`src/rtl/mac_seq_pkg.sv`:
```
// mac_seq_pkg: shared types and helpers for the sequential MAC.
//   state_t   : FSM state encoding (IDLE, MULT, ACC, DONE).
//   cnt_width : bits needed to hold the values 0..max_val.
package mac_seq_pkg;

    typedef enum logic [1:0] {
        IDLE = 2'd0,
        MULT = 2'd1,
        ACC  = 2'd2,
        DONE = 2'd3
    } state_t;

    function automatic int cnt_width(input int max_val);
        int w;
        w = 1;
        while ((1 << w) <= max_val) w++;
        return w;
    endfunction

endpackage

```
`src/rtl/mac_seq_tg_if.sv`:
```
// mac_seq_tg_if: operand and result handshakes of the sequential MAC.
//   g_input/e_input/clear/in_valid -> block, in_ready <- block
//   o/o_valid/ovf <- block,          o_ready -> block
//   dbg_state <- block (current FSM state, observation only)
// Handshake rule (both channels): a transfer happens on a rising clk edge
// where valid and ready are both 1; the producer holds its data stable
// while valid=1 and ready=0, and the consumer may change ready freely.
interface mac_seq_tg_if
    import mac_seq_pkg::*;
#(
    parameter int N = 8,
    parameter int M = 8,
    parameter int A = N + M + 4
) ();
    logic [N-1:0] g_input;
    logic [M-1:0] e_input;
    logic         clear;
    logic         in_valid;
    logic         in_ready;
    logic [A-1:0] o;
    logic         o_valid;
    logic         o_ready;
    logic         ovf;
    state_t       dbg_state;

    modport slave (
        input  g_input, e_input, clear, in_valid, o_ready,
        output in_ready, o, o_valid, ovf, dbg_state
    );

    modport master (
        output g_input, e_input, clear, in_valid, o_ready,
        input  in_ready, o, o_valid, ovf, dbg_state
    );
endinterface

```
`src/rtl/mac_r4_step.sv`:
```
// mac_r4_step: one radix-4 partial product, d = g * x with x in 0..3,
// built from two AND masks and a shifted add (no multiplier).
//   g : N-bit unsigned multiplicand
//   x : 2-bit multiplier digit
//   d : N+2-bit product
module mac_r4_step #(
    parameter int N = 8
) (
    input  logic [N-1:0] g,
    input  logic [1:0]   x,
    output logic [N+1:0] d
);
    assign d = {2'b00, g & {N{x[0]}}} + {1'b0, g & {N{x[1]}}, 1'b0};
endmodule

```
`src/rtl/mac_seq_tg.sv`:
```
// mac_seq_tg: sequential radix-4 multiply-accumulate.
// Multiplies g_input by e_input two multiplier bits per cycle, then adds
// (or, with clear=1, loads) the product into the accumulator.
//   clk, rst : clock, asynchronous active-high reset
//   bus      : mac_seq_tg_if.slave (operand and result handshakes)
// Optional build macro: MAC_SAT_EN -- saturate the accumulator to all
// ones on overflow instead of wrapping. ovf is sticky in both builds.
module mac_seq_tg
    import mac_seq_pkg::*;
#(
    parameter int N = 8,
    parameter int M = 8,
    parameter int A = N + M + 4
) (
    input  logic clk,
    input  logic rst,
    mac_seq_tg_if.slave bus
);
    localparam int            KW     = cnt_width(M / 2);
    localparam logic [KW-1:0] K_LAST = KW'(M / 2);

    state_t          state_q, state_d;
    logic [N-1:0]    g_q, g_d;
    logic [M-1:0]    e_q, e_d;
    logic            clr_q, clr_d;
    logic [KW-1:0]   k_q, k_d;
    logic [N+1:0]    dq_q, dq_d;
    logic [N+M-1:0]  p_q, p_d;
    logic [A-1:0]    acc_q, acc_d;
    logic            ovf_q, ovf_d;
    logic            in_ready_q, in_ready_d;
    logic            o_valid_q, o_valid_d;

    logic [N+1:0]    step_d;
    logic [N+1:0]    hi_sum;
    logic [N+M+1:0]  p_wide;
    logic [A:0]      acc_sum;

    // e_q shifts right two bits per step, so the current digit is always e_q[1:0].
    mac_r4_step #(.N(N)) u_step (
        .g (g_q),
        .x (e_q[1:0]),
        .d (step_d)
    );

    // The partial product is registered (dq_q) so the AND/shift network and
    // the N+2-bit adder sit in separate cycles. MULT therefore lasts M/2+1
    // cycles: k=0 only forms digit 0, k=M/2 only folds in the last digit.
    // The digit enters the top N+2 bits and the whole P shifts right by 2,
    // so digit j ends up weighted by 4^j.
    assign hi_sum  = {2'b00, p_q[N+M-1:M]} + dq_q;
    assign p_wide  = {hi_sum, p_q[M-1:0]};
    assign acc_sum = {1'b0, acc_q} + (A + 1)'(p_q);

    always_comb begin
        state_d = state_q;
        g_d     = g_q;
        e_d     = e_q;
        clr_d   = clr_q;
        k_d     = k_q;
        dq_d    = dq_q;
        p_d     = p_q;
        acc_d   = acc_q;
        ovf_d   = ovf_q;
        case (state_q)
            IDLE: begin
                if (bus.in_valid) begin
                    g_d     = bus.g_input;
                    e_d     = bus.e_input;
                    clr_d   = bus.clear;
                    p_d     = '0;
                    k_d     = '0;
                    state_d = MULT;
                end
            end
            MULT: begin
                if (k_q != K_LAST) begin
                    dq_d = step_d;
                    e_d  = e_q >> 2;
                    k_d  = k_q + KW'(1);
                end
                if (k_q != '0) begin
                    p_d = p_wide[N+M+1:2];
                end
                if (k_q == K_LAST) begin
                    state_d = ACC;
                end
            end
            ACC: begin
                if (clr_q) begin
                    acc_d = A'(p_q);
                    ovf_d = 1'b0;
                end else begin
                    ovf_d = ovf_q | acc_sum[A];
`ifdef MAC_SAT_EN
                    acc_d = acc_sum[A] ? '1 : acc_sum[A-1:0];
`else
                    acc_d = acc_sum[A-1:0];
`endif
                end
                state_d = DONE;
            end
            DONE: begin
                if (bus.o_ready) begin
                    state_d = IDLE;
                end
            end
            default: state_d = IDLE;
        endcase
        // Outputs are registered from the next state so they align with state_q.
        in_ready_d = (state_d == IDLE);
        o_valid_d  = (state_d == DONE);
    end

    always_ff @(posedge clk or posedge rst) begin
        if (rst) begin
            state_q    <= IDLE;
            g_q        <= '0;
            e_q        <= '0;
            clr_q      <= 1'b0;
            k_q        <= '0;
            dq_q       <= '0;
            p_q        <= '0;
            acc_q      <= '0;
            ovf_q      <= 1'b0;
            in_ready_q <= 1'b1;
            o_valid_q  <= 1'b0;
        end else begin
            state_q    <= state_d;
            g_q        <= g_d;
            e_q        <= e_d;
            clr_q      <= clr_d;
            k_q        <= k_d;
            dq_q       <= dq_d;
            p_q        <= p_d;
            acc_q      <= acc_d;
            ovf_q      <= ovf_d;
            in_ready_q <= in_ready_d;
            o_valid_q  <= o_valid_d;
        end
    end

    assign bus.in_ready  = in_ready_q;
    assign bus.o         = acc_q;
    assign bus.o_valid   = o_valid_q;
    assign bus.ovf       = ovf_q;
    assign bus.dbg_state = state_q;

endmodule
```
`src/flat_wrapper.sv`:
```
// flat-port wrapper written by rule: the top's interface ports become plain ports
module mac_seq_tg_flat import mac_seq_pkg::*;
#(
    parameter int N = 8,
    parameter int M = 8,
    parameter int A = N + M + 4
)
  (clk, rst, bus_g_input, bus_e_input, bus_clear, bus_in_valid, bus_o_ready, bus_in_ready, bus_o, bus_o_valid, bus_ovf, bus_dbg_state);
  mac_seq_tg_if #(.N(N), .M(M), .A(A)) bus_i ();
  input  logic clk;
  input  logic rst;
  input wire logic [$bits(bus_i.g_input)-1:0] bus_g_input;
  input wire logic [$bits(bus_i.e_input)-1:0] bus_e_input;
  input wire logic [$bits(bus_i.clear)-1:0] bus_clear;
  input wire logic [$bits(bus_i.in_valid)-1:0] bus_in_valid;
  input wire logic [$bits(bus_i.o_ready)-1:0] bus_o_ready;
  output wire logic [$bits(bus_i.in_ready)-1:0] bus_in_ready;
  output wire logic [$bits(bus_i.o)-1:0] bus_o;
  output wire logic [$bits(bus_i.o_valid)-1:0] bus_o_valid;
  output wire logic [$bits(bus_i.ovf)-1:0] bus_ovf;
  output wire logic [$bits(bus_i.dbg_state)-1:0] bus_dbg_state;
  assign bus_i.g_input = bus_g_input;
  assign bus_i.e_input = bus_e_input;
  assign bus_i.clear = bus_clear;
  assign bus_i.in_valid = bus_in_valid;
  assign bus_i.o_ready = bus_o_ready;
  assign bus_in_ready = bus_i.in_ready;
  assign bus_o = bus_i.o;
  assign bus_o_valid = bus_i.o_valid;
  assign bus_ovf = bus_i.ovf;
  assign bus_dbg_state = bus_i.dbg_state;
  mac_seq_tg #(.N(N), .M(M), .A(A)) u_core (.clk(clk), .rst(rst), .bus(bus_i));
endmodule
```
`config.mk`:
```
export PLATFORM = ihp-sg13g2
export DESIGN_NAME = mac_seq_tg_flat
export DESIGN_NICKNAME = d
export VERILOG_FILES = /design/src/rtl/mac_seq_pkg.sv /design/src/rtl/mac_seq_tg_if.sv /design/src/rtl/mac_r4_step.sv /design/src/rtl/mac_seq_tg.sv /design/src/flat_wrapper.sv
export SDC_FILE = /design/constraint.sdc
export NUM_CORES = 1
export LEC_CHECK = 0
export ABC_AREA = 1
export BUFFER_PORTS_ARGS = -buffer_cell sg13g2_buf_4
export CAP_MARGIN = 5
export CORE_UTILIZATION = 46
export DETAILED_ROUTE_END_ITERATION = 8
export PLACE_DENSITY_LB_ADDON = 0.3
export SLEW_MARGIN = 40
export SYNTH_ARGS = -nofsm -noshare
export SYNTH_HDL_FRONTEND = slang
export SYNTH_HIERARCHICAL = 1
export SYNTH_SLANG_ARGS = --single-unit
```
`constraint.sdc`:
```
create_clock -name clk -period 2.3 [get_ports clk]
set_clock_uncertainty 0.05 [all_clocks]
set_input_delay 0.115 -clock clk [delete_from_list [all_inputs] [get_ports clk]]
set_output_delay 0.115 -clock clk [all_outputs]
set_load 0.02 [all_outputs]
```
==> PnR_summary.wiki <==
{| class="wikitable"
! Metric !! Value
|-
| Site Rows || 33
|-
| Global routing usage summed across all routing layers || roughly 6.7%
|-
| Count of input and output buffers || 45
|-
| DR vias || roughly 3400
|-
| Reg2Reg Capture Point || u_core/bus.ovf
|-
| # clock sinks || between 70 and 80
|-
| Max-cap violations || 0
|-
| Required time of the critical path || between 2000 and 2500 ps
|-
| Share of final-layout standard cells stronger than drive strength 1 || 14.17%
|-
| CP Launch Type || flip-flop
|-
| Status || finished with violations
|-
| Cts repair resizes || 0
|-
| Antenna violations before repair || 0
|-
| First-pass GRT wire length || slightly above 20 mm
|-
| Overall power after layout || roughly 5.5 mW
|-
| Global routing usage on Metal3 || approximately a tenth
|-
| Fin util || 56.35%
|-
| Final critical-path share of the clock period || about 88%
|-
| Via count of the first global-routing pass || between 3000 and 4000
|-
| Setup TNS Final || 0 ps
|-
| Post-route cell area || just under 9000 um^2
|-
| Maximum ir drop on the vdd rail || 15390 uV
|-
| Number of iterations in the first detailed-routing pass || 4
|-
| Pins over their slew limit || 0
|-
| TritonCTS buffer count || 17
|-
| Power share of the combinational group || around 36%
|-
| Most frequent cell on the critical path || sg13g2_nand2_2
|-
| Fin cells || around 600
|-
| P&R area growth vs syn || 20.53%
|-
| Area fraction in and, or, nand and nor cells after synthesis || between 20% and 30%
|-
| Detailed Place HPWL || slightly above 9 mm
|-
| Data arrival time of the worst path || 2180 ps
|-
| Pint || 3.823 mW
|-
| Number of hold-repair buffers added at the cts stage || 17
|-
| Synth warnings || 5
|-
| Pins over their fanout limit || 1
|-
| Multiplexer share of the synthesized area || roughly 3.7%
|-
| Mapped cell area || 7334 um^2
|-
| Number of DRC violations after detailed routing || 0
|-
| Cell total after placement || 570
|-
| Worst path bufs/invs || 0
|-
| Area taken by flip-flops and latches || ~3500 um^2
|-
| Count of nets after finishing || around 630
|-
| CTS H-tree lvls || 4
|-
| Core area || between 15000 and 20000 um^2
|-
| Count of mapped cells out of synthesis || 509
|-
| Path class of the lowest-slack min-delay path || in2async
|-
| Number of well taps || 0
|-
| Pin count of the biggest net entering global routing || 17
|-
| Number of buffers on the longest clock path || 2
|-
| Total congestion overflow after global routing || 0
|-
| Routed wire per std cell || just under 20 um
|-
| Minimum setup slack after placement || 309.2 ps
|-
| Clock network power share || between 15 and 20%
|-
| GRT Max-Usage Layer || Metal2
|-
| Worst-case reg-to-reg path depth || 20
|-
| Number of nets with antenna violations after routing || 0
|-
| R2R Path Start || u_core/bus.o[0]
|-
| Post-synth cell types || 24
|-
| Sequential share of power || about 48%
|-
| Height of the die || between 150 and 200 um
|-
| Violations in the final reports || max-fanout violations
|-
| Post-Synthesis Net Count || between 500 and 600
|-
| Clock tree from TritonCTS || done
|-
| Worst stage delay on the critical path || around 210 ps
|-
| Fin crit period || 2018 ps
|-
| First DRT Iteration DRCs || 262
|-
| Antenna Cells || 0
|-
| Root buf cell || sg13g2_buf_4
|-
| Pwr dens || 626.2 nW/um^2
|-
| Hold Fails Final Rpt || 0
|-
| Min setup slack post-route || roughly 280 ps
|-
| Share of total power consumed by net switching || 30.92%
|-
| Area used by multi-input combinational logic || between 3000 and 4000 um^2
|-
| Clock latency reported for the late side of the worst-skew pair || 330 ps
|-
| Die footprint || between 20000 and 30000 um^2
|-
| DR vias/cell || 5.573
|-
| Net Switching || about 1.7 mW
|-
| Global-route track usage on Metal4 || 0%
|-
| Sequential-to-total area share from yosys stat || between 40% and 50%
|-
| Setup repair bufs after CTS || 0
|-
| Total routed wirelength || between 10 and 15 mm
|-
| Static leakage || 486.7 nW
|-
| Remaining max-slew budget at the tightest pin || 84.81%
|-
| Fill cells || 861
|-
| Worst path slowest cell || sg13g2_dfrbpq_1
|-
| Cell area after placement || 8105 um^2
|-
| Die width || around 160 um
|-
| Num ports || 46
|-
| Setup repair after global routing missed its margin || false
|-
| Maximum clock rate || 495.6 MHz
|-
| Crit Path Class || reg2reg
|-
| GP Congestion || between 0.4 and 0.5
|-
| Worst hold slack || ~6.1 ps
|-
| Main combinational cell family by area after synthesis || simple AND/OR/NAND/NOR gates
|-
| Mean area per synthesized cell || approximately 14 um^2
|-
| Worst-path maximum fanout || 3
|-
| Sort of element at the end of the critical path || flip-flop
|-
| Flops & latches, synth || between 70 and 80
|-
| Chain of cells forming the critical path || nand2_2 -> o21ai_1 -> nand2_2 -> nand2_2 -> nand2_2 -> nand3_1 -> nand3_1 -> nand2_2 -> nand2_2 -> nand3_1 -> nand3_1 -> nand2b_2 -> nand3_1 -> nand2_2 -> nand3_1 -> nand2_2 -> nand4_1 -> nor2_2 -> nor2_1 -> nor2_2
|-
| Final setup vio count || 0
|-
| Metal2 track demand over resource || about 18%
|-
| Post-synthesis compound-gate area fraction || roughly 12%
|-
| Register-to-register path setup slack || ~280 ps
|-
| Effective utilization at floorplan || between 40% and 50%
|-
| Clock transition at the register clock pins on the worst setup and hold paths after CTS || about 40 ps
|-
| Xor-xnor portion of the synthesized cell area || about 6.1%
|-
| Worst-margin pin slew || around 380 ps
|-
| Family with the most delay on the worst path || simple AND/OR/NAND/NOR gates
|}
==> layout make-up <==
| class | instances | area share (%) |
|---|---|---|
| flip-flops and latches | 71 | 39.35 |
| multi-input cells | 355 | 38.30 |
| repair buffers | 89 | 12.87 |
| inverters | 73 | 4.495 |
| clock buffers | 17 | 4.433 |
| clock inverters | 9 | 0.5542 |
==> worst reg2reg max path, delay by kind of cell (launching register included) <==
kind             cells  stage delay (ps)
AND/OR/NAND/NOR     19             1470
AO/OA/AOI/OAI        1              160
flip-flops           1              210
==> metal layers <==
layer   part of all wire [%]  wire length [um]  vias to the layer above
Metal5                     0                 0                        -
Metal4                   2.6               315                        0
Metal3                    40              4789                       74
Metal2                    57              6882                     1464
Metal1                     -                 -                     1884
==> cells in the final DEF, fill, tap and decap left out, types with 2 or more instances in the layout <==
cell type             count
sg13g2_buf_4             46
sg13g2_a21o_1             4
sg13g2_nand3b_1           4
sg13g2_xor2_1            25
sg13g2_nand3_1           27
sg13g2_nor2_2             2
sg13g2_o21ai_1           53
sg13g2_xnor2_1            6
sg13g2_nand2b_1          17
sg13g2_nor3_1             3
sg13g2_dfrbpq_1          71
sg13g2_a22oi_1            9
sg13g2_nor2_1            33
sg13g2_mux2_1            15
sg13g2_nand2_1          100
sg13g2_a21oi_1           28
sg13g2_dlygate4sd3_1     18
sg13g2_buf_8             16
sg13g2_nand2_2           20
sg13g2_inv_1             82
sg13g2_nor2b_1            4
sg13g2_buf_1             25
==> registers in the layout, summed over array words and instances (netlist names) <==
signal	cells
u_core/bus.in_ready	1
u_core/bus.o	20
u_core/k_q	3
u_core/clr_q	1
u_core/g_q	8
u_core/p_q	16
u_core/e_q	8
u_core/bus.ovf	1
u_core/bus.o_valid	1
u_core/dq_q	10
u_core/bus.dbg_state	2
==> worst max-delay path by stage <==
stage               startpoint               end  slack, ps  depth (start not counted)
4_1_cts        u_core/bus.o[0]    u_core/bus.ovf        280                         20
2_1_floorplan  u_core/bus.o[0]    u_core/bus.ovf        480                         20
3_3_place_gp   u_core/bus.o[0]    u_core/bus.ovf        370                         20
5_1_grt        u_core/bus.o[0]  u_core/bus.o[19]         50                         20
6_report       u_core/bus.o[0]    u_core/bus.ovf        280                         20
3_5_place_dp   u_core/bus.o[0]    u_core/bus.ovf        310                         20
==> power by group through the flow <==
| stage | Combinational [mW] | Sequential (mW) | Clock (mW) |
|---|---|---|---|
| floorplan | 1.43 | 2.68 | 0 |
| finish | 1.99 | 2.66 | 0.886 |
| detailed placement | 1.97 | 2.68 | 0 |
| CTS | 2.00 | 2.67 | 0.909 |
| global route | 2.24 | 2.72 | 0.967 |
| global placement | 1.92 | 2.67 | 0 |
==> cells by family (layout without fill, tap and decap cells) <==
family | Yosys count | after routing
buf+inv | 83 | 188
xor+xnor | 31 | 31
simple gates | 214 | 214
compound gates | 95 | 95
mux | 15 | 15
flops | 71 | 71
==> synth_stat cells <==
cell             instances  share of area (%)
sg13g2_a21o_1            4               0.69
sg13g2_xor2_1           25                4.9
sg13g2_nand3b_1          4               0.69
sg13g2_a21oi_2           1               0.20
sg13g2_o21ai_1          53                6.6
sg13g2_nand2_1         100                9.9
sg13g2_nor2_1           33                3.3
sg13g2_nor2_2            2               0.30
sg13g2_buf_1            10               0.99
sg13g2_nand3_1          27                3.3
sg13g2_nand2b_2          1               0.20
sg13g2_a21oi_1          28                3.5
sg13g2_inv_1            73                5.4
sg13g2_nor3_1            3               0.37
sg13g2_dfrbpq_1         71                 47
sg13g2_and3_1            1               0.17
sg13g2_nand2b_1         17                2.1
sg13g2_nand2_2          20                3.0
sg13g2_xnor2_1           6                1.2
sg13g2_mux2_1           15                3.7
sg13g2_nor2b_1           4               0.49
sg13g2_nand4_1           1               0.15
sg13g2_and2_1            1               0.12
sg13g2_a22oi_1           9                1.3
Note: power is estimated with default switching activity, not from simulation.
